## config.mk

```make
export PLATFORM = ihp-sg13g2
export DESIGN_NAME = mesi_snoop_cache
export DESIGN_NICKNAME = d
export VERILOG_FILES = /design/src/rtl/mesi_snoop_cache.sv
export SDC_FILE = /design/constraint.sdc
export NUM_CORES = 1
export LEC_CHECK = 0
export ABC_CLOCK_PERIOD_IN_PS = 2000
export BUFFER_PORTS_ARGS = -buffer_cell sg13g2_buf_2
export CAP_MARGIN = 30
export CELL_PAD_IN_SITES_DETAIL_PLACEMENT = 0
export CELL_PAD_IN_SITES_GLOBAL_PLACEMENT = 1
export CORE_AREA = 25 25 176 179
export CTS_CLUSTER_DIAMETER = 40
export DETAILED_ROUTE_END_ITERATION = 10
export DIE_AREA = 0 0 201 204
export PLACE_DENSITY_LB_ADDON = 0.1
export SYNTH_ARGS = -nofsm -noshare
export SYNTH_HDL_FRONTEND = slang
export SYNTH_SLANG_ARGS = --single-unit
```

## constraint.sdc

```tcl
create_clock -name clock_i -period 2 [get_ports clock_i]
set_input_delay 0.4 -clock clock_i [delete_from_list [all_inputs] [get_ports clock_i]]
set_output_delay 0.4 -clock clock_i [all_outputs]
set_load 0.1 [all_outputs]
```

## src/rtl/mesi_snoop_cache.sv

```systemverilog
// -----------------------------------------------------------------------------
// mesi_snoop_cache
// Direct-mapped L1 cache with per-line MESI state. It serves a CPU through a
// request/response handshake and takes part in a shared snooping bus: it
// issues BusRd/BusRdX/BusUpgr, writes back dirty victims, reacts to snooped
// transactions from other masters and supplies (flushes) Modified data.
// Line state encoding: I=0, S=1, M=2, E=3.
//
// Ports
//   clock_i, reset_i      single clock, synchronous active-high reset
//   cpu_req_*_i / _o      CPU request (valid/ready handshake, write, addr, wdata)
//   cpu_resp_*_o          one-cycle completion pulse with read data
//   bus_req_o/bus_gnt_i   bus request to the external arbiter and its grant
//   bus_cmd_o/bus_addr_o  command (0 none,1 BusRd,2 BusRdX,3 BusUpgr) on the
//                         first granted cycle, and the address of cmd/write-back
//   bus_wb_*              victim write-back (valid/data out, ack in)
//   bus_shared_in_i       another cache holds the line, sampled with mem_rvalid_i
//   mem_rvalid_i/rdata_i  fill data from memory
//   snoop_*_i             snooped transaction from another master
//   snoop_shared/flush/data_o  registered snoop reply, valid the cycle after
// -----------------------------------------------------------------------------
module mesi_snoop_cache #(
   parameter int ADDR_W  = 5,
   parameter int DATA_W  = 8,
   parameter int INDEX_W = 2
) (
   input  logic              clock_i,
   input  logic              reset_i,
   input  logic              cpu_req_valid_i,
   input  logic              cpu_req_write_i,
   input  logic [ADDR_W-1:0] cpu_req_addr_i,
   input  logic [DATA_W-1:0] cpu_req_wdata_i,
   output logic              cpu_req_ready_o,
   output logic              cpu_resp_valid_o,
   output logic [DATA_W-1:0] cpu_resp_rdata_o,
   output logic              bus_req_o,
   input  logic              bus_gnt_i,
   output logic [1:0]        bus_cmd_o,
   output logic [ADDR_W-1:0] bus_addr_o,
   output logic              bus_wb_valid_o,
   input  logic              bus_wb_ack_i,
   output logic [DATA_W-1:0] bus_wb_data_o,
   input  logic              bus_shared_in_i,
   input  logic              mem_rvalid_i,
   input  logic [DATA_W-1:0] mem_rdata_i,
   input  logic              snoop_valid_i,
   input  logic [1:0]        snoop_cmd_i,
   input  logic [ADDR_W-1:0] snoop_addr_i,
   output logic              snoop_shared_o,
   output logic              snoop_flush_o,
   output logic [DATA_W-1:0] snoop_data_o
);
   localparam int LINES = 2 ** INDEX_W;
   localparam int TAG_W = ADDR_W - INDEX_W;

   localparam logic [1:0] ST_I = 2'd0;
   localparam logic [1:0] ST_S = 2'd1;
   localparam logic [1:0] ST_M = 2'd2;
   localparam logic [1:0] ST_E = 2'd3;

   localparam logic [1:0] CMD_NONE = 2'd0;
   localparam logic [1:0] CMD_RD   = 2'd1;
   localparam logic [1:0] CMD_RDX  = 2'd2;
   localparam logic [1:0] CMD_UPGR = 2'd3;

   typedef enum logic [2:0] {F_IDLE, F_LOOKUP, F_WB, F_BUS, F_FILL} fsm_t;

   fsm_t              fsm_q;
   logic [1:0]        line_st_q   [LINES];
   logic [TAG_W-1:0]  line_tag_q  [LINES];
   logic [DATA_W-1:0] line_data_q [LINES];

   logic              req_write_q;
   logic [ADDR_W-1:0] req_addr_q;
   logic [DATA_W-1:0] req_wdata_q;
   logic [1:0]        pend_cmd_q;

   logic              ready_q;
   logic              resp_valid_q;
   logic [DATA_W-1:0] resp_rdata_q;
   logic              bus_req_q;
   logic [ADDR_W-1:0] bus_addr_q;
   logic              wb_valid_q;
   logic [DATA_W-1:0] wb_data_q;
   logic              snoop_shared_q;
   logic              snoop_flush_q;
   logic [DATA_W-1:0] snoop_data_q;

   // Request decode
   logic [INDEX_W-1:0] req_idx;
   logic [TAG_W-1:0]   req_tag;
   logic [1:0]         lk_st;
   logic               lk_hit;
   logic               lk_collide;

   assign req_idx = req_addr_q[INDEX_W-1:0];
   assign req_tag = req_addr_q[ADDR_W-1:INDEX_W];
   assign lk_st   = line_st_q[req_idx];
   assign lk_hit  = (lk_st != ST_I) && (line_tag_q[req_idx] == req_tag);

   // Snoop decode; our own granted transaction is never snooped back
   logic [INDEX_W-1:0] snp_idx;
   logic [TAG_W-1:0]   snp_tag;
   logic               snp_act;
   logic               snp_hit;
   logic               snp_flush;
   logic [1:0]         snp_cur_st;
   logic [1:0]         snp_st_d;

   assign snp_idx    = snoop_addr_i[INDEX_W-1:0];
   assign snp_tag    = snoop_addr_i[ADDR_W-1:INDEX_W];
   assign snp_act    = snoop_valid_i && !bus_gnt_i && (snoop_cmd_i != CMD_NONE);
   assign snp_cur_st = line_st_q[snp_idx];
   assign snp_hit    = snp_act && (line_tag_q[snp_idx] == snp_tag) && (snp_cur_st != ST_I);
   assign snp_flush  = snp_hit && (snp_cur_st == ST_M) &&
                       ((snoop_cmd_i == CMD_RD) || (snoop_cmd_i == CMD_RDX));

   // A snoop on the line LOOKUP is examining wins; LOOKUP re-evaluates next cycle
   assign lk_collide = snp_act && (snp_idx == req_idx);

   always_comb begin
      snp_st_d = snp_cur_st;
      case (snoop_cmd_i)
         CMD_RD:   snp_st_d = ST_S;
         CMD_RDX:  snp_st_d = ST_I;
         CMD_UPGR: if (snp_cur_st == ST_S) snp_st_d = ST_I;
         default:  snp_st_d = snp_cur_st;
      endcase
   end

   always_ff @(posedge clock_i) begin
      if (reset_i) begin
         fsm_q          <= F_IDLE;
         req_write_q    <= 1'b0;
         req_addr_q     <= '0;
         req_wdata_q    <= '0;
         pend_cmd_q     <= CMD_NONE;
         ready_q        <= 1'b1;
         resp_valid_q   <= 1'b0;
         resp_rdata_q   <= '0;
         bus_req_q      <= 1'b0;
         bus_addr_q     <= '0;
         wb_valid_q     <= 1'b0;
         wb_data_q      <= '0;
         snoop_shared_q <= 1'b0;
         snoop_flush_q  <= 1'b0;
         snoop_data_q   <= '0;
         // Tags and data are left as-is; clearing the state makes them dead
         for (int i = 0; i < LINES; i++) line_st_q[i] <= ST_I;
      end else begin
         resp_valid_q   <= 1'b0;
         snoop_shared_q <= snp_hit;
         snoop_flush_q  <= snp_flush;
         snoop_data_q   <= snp_flush ? line_data_q[snp_idx] : '0;

         case (fsm_q)
            F_IDLE: begin
               if (cpu_req_valid_i && ready_q) begin
                  req_write_q <= cpu_req_write_i;
                  req_addr_q  <= cpu_req_addr_i;
                  req_wdata_q <= cpu_req_wdata_i;
                  ready_q     <= 1'b0;
                  fsm_q       <= F_LOOKUP;
               end
            end

            F_LOOKUP: begin
               if (!lk_collide) begin
                  if (lk_hit && !req_write_q) begin
                     resp_valid_q <= 1'b1;
                     resp_rdata_q <= line_data_q[req_idx];
                     ready_q      <= 1'b1;
                     fsm_q        <= F_IDLE;
                  end else if (lk_hit && (lk_st != ST_S)) begin
                     // E or M: exclusive ownership, write locally
                     line_data_q[req_idx] <= req_wdata_q;
                     line_st_q[req_idx]   <= ST_M;
                     resp_valid_q         <= 1'b1;
                     resp_rdata_q         <= req_wdata_q;
                     ready_q              <= 1'b1;
                     fsm_q                <= F_IDLE;
                  end else if (lk_hit) begin
                     pend_cmd_q <= CMD_UPGR;
                     bus_req_q  <= 1'b1;
                     bus_addr_q <= req_addr_q;
                     fsm_q      <= F_BUS;
                  end else if (lk_st == ST_M) begin
                     // Dirty victim must reach memory before the refill
                     pend_cmd_q <= req_write_q ? CMD_RDX : CMD_RD;
                     wb_valid_q <= 1'b1;
                     wb_data_q  <= line_data_q[req_idx];
                     bus_addr_q <= {line_tag_q[req_idx], req_idx};
                     fsm_q      <= F_WB;
                  end else begin
                     line_st_q[req_idx] <= ST_I;
                     pend_cmd_q <= req_write_q ? CMD_RDX : CMD_RD;
                     bus_req_q  <= 1'b1;
                     bus_addr_q <= req_addr_q;
                     fsm_q      <= F_BUS;
                  end
               end
            end

            F_WB: begin
               if (bus_wb_ack_i) begin
                  wb_valid_q         <= 1'b0;
                  line_st_q[req_idx] <= ST_I;
                  bus_req_q          <= 1'b1;
                  bus_addr_q         <= req_addr_q;
                  fsm_q              <= F_BUS;
               end
            end

            F_BUS: begin
               if (bus_gnt_i) begin
                  bus_req_q <= 1'b0;
                  if (pend_cmd_q == CMD_UPGR) begin
                     line_data_q[req_idx] <= req_wdata_q;
                     line_st_q[req_idx]   <= ST_M;
                     resp_valid_q         <= 1'b1;
                     resp_rdata_q         <= req_wdata_q;
                     ready_q              <= 1'b1;
                     fsm_q                <= F_IDLE;
                  end else begin
                     fsm_q <= F_FILL;
                  end
               end else if (snp_hit && (snp_idx == req_idx) && (snp_st_d == ST_I) &&
                            (pend_cmd_q == CMD_UPGR)) begin
                  // Our shared copy was taken away: the upgrade becomes a full miss
                  pend_cmd_q <= CMD_RDX;
               end
            end

            F_FILL: begin
               if (mem_rvalid_i) begin
                  line_tag_q[req_idx] <= req_tag;
                  if (req_write_q) begin
                     line_data_q[req_idx] <= req_wdata_q;
                     line_st_q[req_idx]   <= ST_M;
                     resp_rdata_q         <= req_wdata_q;
                  end else begin
                     line_data_q[req_idx] <= mem_rdata_i;
                     line_st_q[req_idx]   <= bus_shared_in_i ? ST_S : ST_E;
                     resp_rdata_q         <= mem_rdata_i;
                  end
                  resp_valid_q <= 1'b1;
                  ready_q      <= 1'b1;
                  fsm_q        <= F_IDLE;
               end
            end

            default: begin
               ready_q <= 1'b1;
               fsm_q   <= F_IDLE;
            end
         endcase

         if (snp_hit) line_st_q[snp_idx] <= snp_st_d;
      end
   end

   assign cpu_req_ready_o  = ready_q;
   assign cpu_resp_valid_o = resp_valid_q;
   assign cpu_resp_rdata_o = resp_rdata_q;
   assign bus_req_o        = bus_req_q;
   // Command is presented only in the cycle the grant is seen
   assign bus_cmd_o        = ((fsm_q == F_BUS) && bus_gnt_i) ? pend_cmd_q : CMD_NONE;
   assign bus_addr_o       = bus_addr_q;
   assign bus_wb_valid_o   = wb_valid_q;
   assign bus_wb_data_o    = wb_data_q;
   assign snoop_shared_o   = snoop_shared_q;
   assign snoop_flush_o    = snoop_flush_q;
   assign snoop_data_o     = snoop_data_q;

endmodule

```

==> qor.csv, run 1 <==
stage,metric,value,unit
status,outcome,"finished, violations left",
status,violations,max-fanout violations,
global_route,grt_max_degree,17,
routing,wl_metal4,580,um
routing,vias,4573,
timing,rsz0062_at_grt,false,
yosys,ys_ff_latch,108,
clock_tree,cts.sinks,108,
routing,viasPerCell,5.97,
floorplanning,design.die.area,41000,um^2
routing,dr_wl_metal3,9.34,mm
clock_tree,cts_made_buffers,17,
timing,report.final.slew_viol_count,0,
worst_setup_path,cp_max_fo,5,
worst_setup_path,crit_buf_inv,1,
timing,tightest_slew,0.434,ns
cells_and_area,num-nets-final,801,
floorplanning,nWellTaps,0,
timing,hold_viol_final,0,
job,max-cap-violations,0,
worst_setup_path,crit_required,2.17,ns
placement,io_buffers,73,
yosys,synth_area_leader_cell,dfrbpq_1,
power_and_ir_drop,peakVddDrop,11.3,mV
cells_and_area,utilization,0.573,
routing,wl,22.2,mm
worst_setup_path,path_delay_family,simple AND/OR/NAND/NOR gates,
routing,drt_first_pass_iters,4,
placement,preCtsSetupSlack,0.102,ns
floorplanning,start_util,0.483,
yosys,synth_most_common_cell,dfrbpq_1,
worst_setup_path,worst_setup_path_start_kind,register,
timing,fin_worst_skew,0.00222,ns
worst_setup_path,path_cells,buf_1 -> mux4_1 -> or2_2 -> nand4_1 -> nand2b_2 -> mux2_2 -> a221oi_1 -> a21oi_1,
placement,place_congestion,0.503,
clock_tree,cts_setup_buffers,0,
timing,finalSetupViolCount,0,
yosys,syn_inst,561,
cells_and_area,nFillCells,1228,
floorplanning,core_area,22700,um^2
routing,maxUsedRoutingLayer,Metal5,
timing,max-slew-margin-rel,0.827,
cells_and_area,diodes,0,
timing,fin_ws,0.173,ns
floorplanning,num_io_pins,74,
worst_setup_path,worst_setup_path_end_kind,register,
timing,setup_tns,0,ns
yosys,synth.area.top_cells,"dfrbpq_1 (48%), mux2_1 (11%), mux4_1 (9.0%)",
worst_setup_path,crit_type,reg -> reg,
routing,ant_nets,0,
floorplanning,num_rows,40,
clock_tree,clkTransAtPathRegs,0.03,ns
clock_tree,holdBufCountCts,0,
worst_setup_path,crit_path_max_incr_delay,0.27,ns
worst_setup_path,arrival,2.00,ns
power_and_ir_drop,p_leak,670,nW
timing,max_freq,0.547,GHz
routing,wl_metal2,12.3,mm
yosys,synth.distinct_cells,40,
routing,drc,0,
yosys,yosys-top-cells-count,"dfrbpq_1 (108), mux2_1 (65), nand2_1 (65)",
routing,wire_per_inst,29.0,um
floorplanning,fp.dieW,201,um
routing,drt_iter0_markers,256,
global_route,grt_pass1_wl,33.8,mm
yosys,yosys_warnings,1,
clock_tree,htreeDepth,4,
yosys,syn_avg_cell_area,19.6,um^2
yosys,ys_seq_area_frac,0.482,
floorplanning,die_h,204,um
cells_and_area,area_growth,18.6,%
worst_hold_path,worst_hold_path_type,in -> reg,
yosys,synth_flop_cell,dfrbpq_1,
global_route,grt_usage,0.0739,
clock_tree,cts_tree,done,
worst_setup_path,slowest_stage,dfrbpq_1,
timing,period_needed,1.83,ns
global_route,grt_pass1_vias,4745,
timing,fanout_violations,1,
yosys,synth_top_area_frac,0.482,
clock_tree,clock-root-buffer,buf_8,
global_route,overflow,0,
power_and_ir_drop,power.density,511,nW/um^2
timing,fin_crit_sh,0.914,
yosys,syn_area,11000,um^2
clock_tree,cts_buffer_depth,2,
cells_and_area,drive_above_1_share,0.145,
placement,dp_hpwl,18.0,mm
clock_tree,clock_latency,0.30,ns
global_route,antenna_found_initial,0,
registers in the layout, indices dropped and copies added (netlist names), named ones only:
signal            cells
req_wdata_q           8
bus_addr_o            5
req_write_q           1
line_tag_q           12
fsm_q                 3
line_data_q          32
bus_wb_valid_o        1
bus_wb_data_o         8
line_st_q             8
pend_cmd_q            2
snoop_data_o          8
bus_req_o             1
cpu_resp_rdata_o      8
snoop_shared_o        1
req_addr_q            5
cpu_resp_valid_o      1
cpu_req_ready_o       1
snoop_flush_o         1
cell usage in the layout (no fill, tap or decap), types with 2 or more instances in the layout:
master and instances:
nand3_1 15, nand3b_1 5, tiehi 108, or3_1 2, or4_1 2, nand2b_2 2
xnor2_1 6, buf_1 46, a22oi_1 2, nand4_1 8, nor2b_1 10, nand2_1 64
nand2_2 2, xor2_1 3, and4_1 2, dfrbpq_1 108, mux2_2 4, o21ai_1 22
a21oi_1 42, and2_1 28, a221oi_1 13, buf_16 16, nand2b_1 18, nor3_2 3
buf_2 78, mux4_1 26, inv_1 14, a21o_1 6, nor4_1 4, nor2_2 2
mux2_1 65, nor2_1 24, nor3_1 10
worst register-to-register path: cells and delay by family (launching register included):
kind	cells	stage delay, ns
buffers and inverters	1	0.18
AOI/OAI and AO/OA	2	0.36
and+or+nand+nor	3	0.48
muxes	2	0.41
DFF	1	0.27
power breakdown:
part / total (W) / switching (W) / internal, W
clock: 0.00183 / 0.000621 / 0.00120
sequential: 0.00334 / 0.000132 / 0.00321
combinational: 0.00148 / 0.000871 / 0.000612
total: 0.00665 / 0.00162 / 0.00503
layer usage:
layer	up-vias	global-route usage
Metal3	90	0.111
Metal1	2413	-
Metal2	2068	0.190
Metal5	-	0
Metal4	2	0.00256
stage by stage:
| stage | instances | total power (W) | cell area (um^2) | hold slack [ns] |
|---|---|---|---|---|
| global placement | 745 | 0.00484 | 12200 | 0.288 |
| detailed placement | 745 | 0.00485 | 12200 | 0.292 |
| finish | 766 | 0.00665 | 13000 | 0.261 |
| floorplan | 668 | 0.00456 | 11800 | 0.287 |
| CTS | 766 | 0.00669 | 13000 | 0.243 |
| global route | 766 | 0.00692 | 13000 | 0.244 |
cells by family after synthesis:
| logic type | count (synthesis) | share of synthesized area |
|---|---|---|
| AOI/OAI and AO/OA | 85 | 0.0790 |
| xor gates and xnor gates | 9 | 0.0119 |
| buffers and inverters | 58 | 0.0572 |
| DFF | 108 | 0.482 |
| muxes | 95 | 0.205 |
| other | 1 | 0.000661 |
| and+or+nand+nor | 205 | 0.164 |
worst paths after layout:
kind	startpoint	to	slack, ns	cells after the start
hold reg to reg	bus_wb_valid_o	bus_wb_valid_o	0.30	2
setup / recovery	register	cpu_resp_rdata_o[6]	0.17	8
setup reg to reg	register	cpu_resp_rdata_o[6]	0.17	8
hold / removal	reset_i	req_wdata_q[0]	0.26	2
area by class of cell:
class	instances	area, um^2	share of cell area
flip-flops and latches	108	5290	0.406
multi-input cells	394	5070	0.389
inverters	11	65.3	0.00502
clock buffers	17	749	0.0576
tie cells	108	784	0.0602
clock inverters	4	21.8	0.00167
repair buffers	124	1040	0.0800
timing repair:
action | 4_1_cts | 5_1_grt
resized for setup | 0 | 3
setup endpoints to repair | 0 | 17
hold endpoints to repair | 0 | 0
Power figures use the tool's default switching activity.
==> run 2: changes to the inputs <==
Settings changed: ABC_CLOCK_PERIOD_IN_PS 2000 to 2400, BUFFER_PORTS_ARGS -buffer_cell sg13g2_buf_2 to -buffer_cell sg13g2_buf_4, CORE_AREA 25 25 176 179 to 25 25 172 175, DIE_AREA 0 0 201 204 to 0 0 197 200.
Clock period 2 ns to 2.4 ns, I/O delays scaled along.
==> run 2 against run 1 <==
The run still ends with max-fanout violations unresolved. Die area down 3.9%. Register-to-register slack better by 0.14 ns. Global-route usage up 0.27 points. Core utilization up 4.3 points. Setup slack better by 0.14 ns. Count of clock-buffer cells in the layout unchanged. Maximum frequency down 13%. Worst hold slack better by 0.038 ns. Sequential power down 16%. Cell count down 2.1%. Critical path type unchanged.
==> qor.csv, run 2 (synthesis results as in run 1) <==
stage,metric,value,unit,change
clock_tree,cts_tree,done,,
floorplanning,num_rows,39,,-2.5%
worst_setup_path,worst_setup_path_start_kind,register,,
routing,drt_first_pass_iters,4,,unchanged
global_route,overflow,0,,unchanged
cells_and_area,regMostFlops,line_data_q,,
routing,ant_nets,0,,unchanged
routing,drc,0,,unchanged
clock_tree,clock-root-buffer,buf_8,,
cells_and_area,area_growth,21.1,%,
timing,period_needed,2.09,ns,+0.262 ns
placement,dpl-instance-area,12500,um^2,+2.4%
timing,hold_viol_final,0,,unchanged
timing,finalSetupViolCount,0,,unchanged
cells_and_area,drive_above_1_share,0.139,,-0.00624
floorplanning,die_h,200,um,-2.0%
global_route,grt_max_degree,17,,unchanged
clock_tree,cts_buffer_depth,2,,unchanged
power_and_ir_drop,p_leak,598,nW,-11%
clock_tree,ctsResizeCount,0,,unchanged
worst_hold_path,hp-start,bus_wb_valid_o,,
placement,place_inst,729,,-2.1%
status,outcome,"finished, violations left",,
floorplanning,num_io_pins,74,,unchanged
clock_tree,holdBufCountCts,0,,unchanged
floorplanning,nWellTaps,0,,unchanged
routing,vias,4436,,-3.0%
power_and_ir_drop,peakVddDrop,22.4,mV,+98%
floorplanning,design.die.area,39400,um^2,-3.9%
worst_hold_path,worst_hold_path_type,reg -> reg,,
worst_setup_path,rr_worst_depth,7,,-1
clock_tree,clock_latency,0.30,ns,about the same
timing,setup_tns,0,ns,unchanged
clock_tree,cts_setup_buffers,0,,unchanged
clock_tree,htreeDepth,4,,unchanged
worst_setup_path,arrival,2.27,ns,+0.27 ns
global_route,antenna_found_initial,0,,unchanged
cells_and_area,nFillCells,1099,,-11%
timing,report.final.slew_viol_count,0,,unchanged
cells_and_area,num-nets-final,785,,-2.0%
worst_setup_path,worst_setup_path_end_kind,register,,
power_and_ir_drop,power.density,419,nW/um^2,-18%
clock_tree,cts.sinks,108,,unchanged
placement,io_buffers,73,,unchanged
timing,max_freq,0.479,GHz,-13%
global_route,grt_pass1_vias,4747,,+0.042%
floorplanning,core_area,21600,um^2,-5.0%
cells_and_area,diodes,0,,unchanged
worst_setup_path,crit_type,reg -> reg,,
placement,place_congestion,0.533,,+6.0%
status,violations,max-fanout violations,,
floorplanning,fp.dieW,197,um,-2.0%
routing,drt_iter0_markers,210,,-18%
timing,rsz0062_at_grt,false,,
timing,fin_worst_skew,0.00557,ns,+0.00335 ns
global_route,grt_pass1_wl,33.5,mm,-0.83%
clock_tree,cts_made_buffers,17,,unchanged
worst_setup_path,cp_max_fo,8,,+3
cells_and_area,layout.cells.non_filler,750,,-2.1%
timing,fin_crit_sh,0.870,,-0.0433
routing,wl,21.9,mm,-1.4%
cells_and_area,top_regs,"line_data_q x32, line_tag_q x12",,
placement,dp_hpwl,17.6,mm,-2.2%
floorplanning,start_util,0.509,,+0.0254
job,max-cap-violations,0,,unchanged
cells_and_area,layout_common_cells,"dfrbpq_1 (108), tiehi (108), buf_4 (73), nand2_1 (65), mux2_1 (65)",,
timing,fanout_violations,1,,unchanged
cells_and_area,design_area,13300,um^2,+2.1%
routing,viasPerCell,5.91,,-0.93%
timing,tightest_slew,0.411,ns,-0.0225 ns
worst_hold_path,holdPathStages,2,,unchanged
worst_setup_path,crit_required,2.58,ns,+0.41 ns
timing,max-slew-margin-rel,0.836,,+0.00898
routing,wire_per_inst,29.2,um,+0.74%
clock_tree,clkTransAtPathRegs,0.03,ns,about the same
global_route,grt_usage,0.0766,,+0.00271
cells_and_area,largest_reg_flops,32,,unchanged
worst_setup_path,reg2reg_setup_slack,0.31,ns,+0.14 ns
run 2: changes by cell type in the layout (fill, tap and decap cells not counted):
cell	previous run	this run
buf_2	78	0
buf_1	46	34
nand2_2	2	1
buf_8	1	2
nand2b_1	18	19
nor3_1	10	11
nand2b_2	2	1
nand2_1	64	65
buf_4	0	73
nor3_2	3	2
run 2: worst paths after layout:
kind,end
setup reg to reg,line_data_q[1][0]
hold / removal,bus_wb_valid_o
hold reg to reg,bus_wb_valid_o
setup / recovery,line_data_q[1][0]
run 2: cell type report:
cell class,count,area (um^2),share of cell area
Clock buffer,17,749,0.0564
Clock inverter,4,21.8,0.00164
Inverter,11,65.3,0.00491
Multi-Input combinational cell,394,5050,0.380
Sequential cell,108,5290,0.398
Tie cell,108,784,0.0590
Timing Repair Buffer,108,1330,0.100
run 2: per-layer routing:
| metal | GRT usage | vias up | wire length (um) |
|---|---|---|---|
| Metal1 | - | 2361 | - |
| Metal2 | 0.181 | 2020 | 11300 |
| Metal3 | 0.131 | 55 | 10400 |
| Metal4 | 0 | 0 | 248 |
| Metal5 | 0 | - | 0 |
run 2: worst max-delay path, cell delays in order, from the launching register on:
cell and delay [ns]:
dfrbpq_1 0.32, mux4_1 0.32, xnor2_1 0.17, and3_1 0.25, a221oi_1 0.15, nor2_1 0.17, nand2_1 0.37, mux2_1 0.21
run 2: metrics by stage:
step	hold slack [ns]	util	total power [W]	setup slack, ns
6_report	0.299	0.616	0.00557	0.311
3_5_place_dp	0.293	0.580	0.00406	0.325
4_1_cts	0.306	0.616	0.00559	0.298
2_1_floorplan	0.287	-	0.00380	0.637
3_3_place_gp	0.280	0.580	0.00405	0.388
5_1_grt	0.310	0.616	0.00577	0.121
run 2: power by group:
group | total [W] | internal (W) | switching, W
logic | 0.00124 | 0.000532 | 0.000708
registers | 0.00280 | 0.00268 | 0.000124
clock network | 0.00153 | 0.00100 | 0.000522
==> run 3: changes to the inputs <==
Settings changed: CORE_AREA 25 25 172 175 to 25 25 170 173, CTS_BUF_LIST from default to sg13g2_buf_8, DIE_AREA 0 0 197 200 to 0 0 195 198, PLACE_DENSITY from default to 0.84, PLACE_DENSITY_LB_ADDON 0.1 to default, RECOVER_POWER from default to 50.
==> run 3 against run 2 <==
The run still ends with max-fanout violations unresolved. Sequential power is essentially flat. Cell count grew 0.13%. First-iteration DRC count shrank 22%.
==> qor.csv, run 3 (synthesis results as in run 1) <==
stage,metric,value,unit,change
clock_tree,holdBufCountCts,0,,unchanged
global_route,grt_usage,0.0771,,+0.000539
clock_tree,clkTransAtPathRegs,0.03,ns,about the same
cells_and_area,regArea,5290,um^2,unchanged
floorplanning,num_rows,38,,-2.6%
cells_and_area,top_regs,"line_data_q x32, line_tag_q x12",,
timing,report.final.slew_viol_count,0,,unchanged
worst_setup_path,worst_setup_path_start_kind,input pin,,
clock_tree,cts_tree,done,,
power_and_ir_drop,peakVddDrop,4.33,mV,-81%
floorplanning,fp.dieW,195,um,-1.0%
timing,period_needed,2.10,ns,+0.0154 ns
floorplanning,core_area,20800,um^2,-3.8%
clock_tree,ctsResizeCount,0,,unchanged
cells_and_area,nFillCells,1083,,-1.5%
worst_setup_path,critPathMostFrequentCell,buf_1,,
cells_and_area,num-nets-final,786,,+0.13%
timing,hold_slack,0.280,ns,-0.0187 ns
cells_and_area,area_growth,15.4,%,
global_route,grt_pass1_wl,34.2,mm,+1.9%
clock_tree,cts.sinks,108,,unchanged
timing,fanout_violations,1,,unchanged
placement,place_congestion,0.497,,-6.8%
placement,dp_hpwl,17.7,mm,+0.67%
clock_tree,cts_made_buffers,17,,unchanged
floorplanning,die_h,198,um,-1.0%
cells_and_area,largest_reg_flops,32,,unchanged
power_and_ir_drop,p_leak,566,nW,-5.3%
global_route,gr-usage-metal3,0.125,,-0.00519
placement,dpl-instance-area,12500,um^2,about the same
global_route,antenna_found_initial,0,,unchanged
global_route,grt_max_degree,17,,unchanged
routing,drt_first_pass_iters,4,,unchanged
cells_and_area,drive_above_1_share,0.0892,,-0.0495
cells_and_area,multiInputGateArea,5040,um^2,-0.14%
worst_setup_path,crit_path_max_incr_delay,0.31,ns,-0.06 ns
placement,io_buffers,73,,unchanged
timing,finalSetupViolCount,0,,unchanged
clock_tree,cts_buffer_depth,2,,unchanged
clock_tree,htreeDepth,4,,unchanged
timing,fin_worst_skew,0.00435,ns,-0.00121 ns
floorplanning,design.die.area,38600,um^2,-2.0%
timing,setup_tns,0,ns,unchanged
global_route,overflow,0,,unchanged
routing,viasPerCell,5.98,,+1.1%
global_route,gr-usage-metal2,0.190,,+0.00909
routing,wire_per_inst,29.1,um,-0.47%
worst_setup_path,path_cells,buf_1 -> xor2_1 -> nor4_1 -> nor3_1 -> a221oi_1 -> nor2_1 -> nand2_1 -> buf_1 -> mux2_1,,
worst_setup_path,crit_required,2.51,ns,-0.07 ns
worst_hold_path,worst_hold_path_type,reg -> reg,,
timing,fin_ws,0.296,ns,-0.0154 ns
routing,vias,4491,,+1.2%
cells_and_area,regMostFlops,line_data_q,,
clock_tree,clock_latency,0.23,ns,-0.07 ns
floorplanning,start_util,0.529,,+0.0203
cells_and_area,diodes,0,,unchanged
worst_setup_path,slowest_stage,nor4_1,,
power_and_ir_drop,total_power,0.00496,W,-11%
routing,wl,21.8,mm,-0.34%
timing,hold_viol_final,0,,unchanged
global_route,top_usage_layer,Metal2,,
clock_tree,cts_setup_buffers,0,,unchanged
placement,preCtsSetupSlack,0.284,ns,-0.0414 ns
cells_and_area,design_area,12700,um^2,-4.7%
global_route,use_metal4,0,,unchanged
timing,fin_crit_sh,0.877,,+0.00641
timing,max_freq,0.475,GHz,-0.73%
status,violations,max-fanout violations,,
timing,tightest_slew,0.504,ns,+0.0933 ns
global_route,grt_pass1_vias,4850,,+2.2%
floorplanning,nWellTaps,0,,unchanged
timing,max-slew-margin-rel,0.799,,-0.0372
routing,drc,0,,unchanged
routing,ant_nets,0,,unchanged
worst_setup_path,crit_type,in -> reg,,
floorplanning,num_io_pins,74,,unchanged
power_and_ir_drop,power.density,392,nW/um^2,-6.5%
worst_setup_path,cp_max_fo,8,,unchanged
job,max-cap-violations,0,,unchanged
status,outcome,"finished, violations left",,
routing,drt_iter0_markers,163,,-22%
worst_setup_path,arrival,2.22,ns,-0.05 ns
timing,rsz0062_at_grt,false,,
clock_tree,clock-root-buffer,buf_8,,
cells_and_area,layout_common_cells,"dfrbpq_1 (108), tiehi (108), buf_1 (71), nand2_1 (65), mux2_1 (65)",,
worst_setup_path,worst_setup_path_end_kind,register,,
run 3: cell types whose count changed in the layout (fill, tap and decap cells not counted), sizes merged:
cell  change
buf       +1
run 3: metal layers:
metal   up-vias  wire (um)
Metal5        -          0
Metal4        0        292
Metal3       66       9870
Metal2     2055      11700
Metal1     2370          -
run 3: layout make-up:
class                      instances  area share
tie                              108      0.0619
inverter                          11     0.00516
timing repair buffer             109      0.0838
multi-input combinational        394       0.398
clock inverter                     4     0.00172
clock buffer                      17      0.0317
sequential                       108       0.418
run 3: critical path: cells and delay by family:
family / cells / cell delay, ns
AO/OA/AOI/OAI: 1 / 0.23
buffers and inverters: 2 / 0.49
XOR/XNOR: 1 / 0.16
AND/OR/NAND/NOR: 4 / 0.63
multiplexers: 1 / 0.22
run 3: final timing paths:
kind	startpoint	end	slack, ns	depth (start not counted)
worst max-delay path	snoop_addr_i[0]	line_data_q[1][6]	0.30	9
worst min-delay path	bus_wb_valid_o	bus_wb_valid_o	0.28	2
worst max register to register	register	line_data_q[1][6]	0.34	8
worst min register to register	bus_wb_valid_o	bus_wb_valid_o	0.28	2
run 3: report_power, final:
| part | total, W | internal, W | switching, W |
|---|---|---|---|
| clock | 0.000960 | 0.000522 | 0.000438 |
| combinational | 0.00122 | 0.000496 | 0.000721 |
| sequential | 0.00278 | 0.00267 | 0.000111 |
| total | 0.00496 | 0.00369 | 0.00127 |
run 3: metrics by stage:
step / utilization / cells
floorplan: - / 668
global placement: 0.603 / 730
detailed placement: 0.603 / 730
CTS: 0.623 / 751
global route: 0.610 / 751
finish: 0.610 / 751
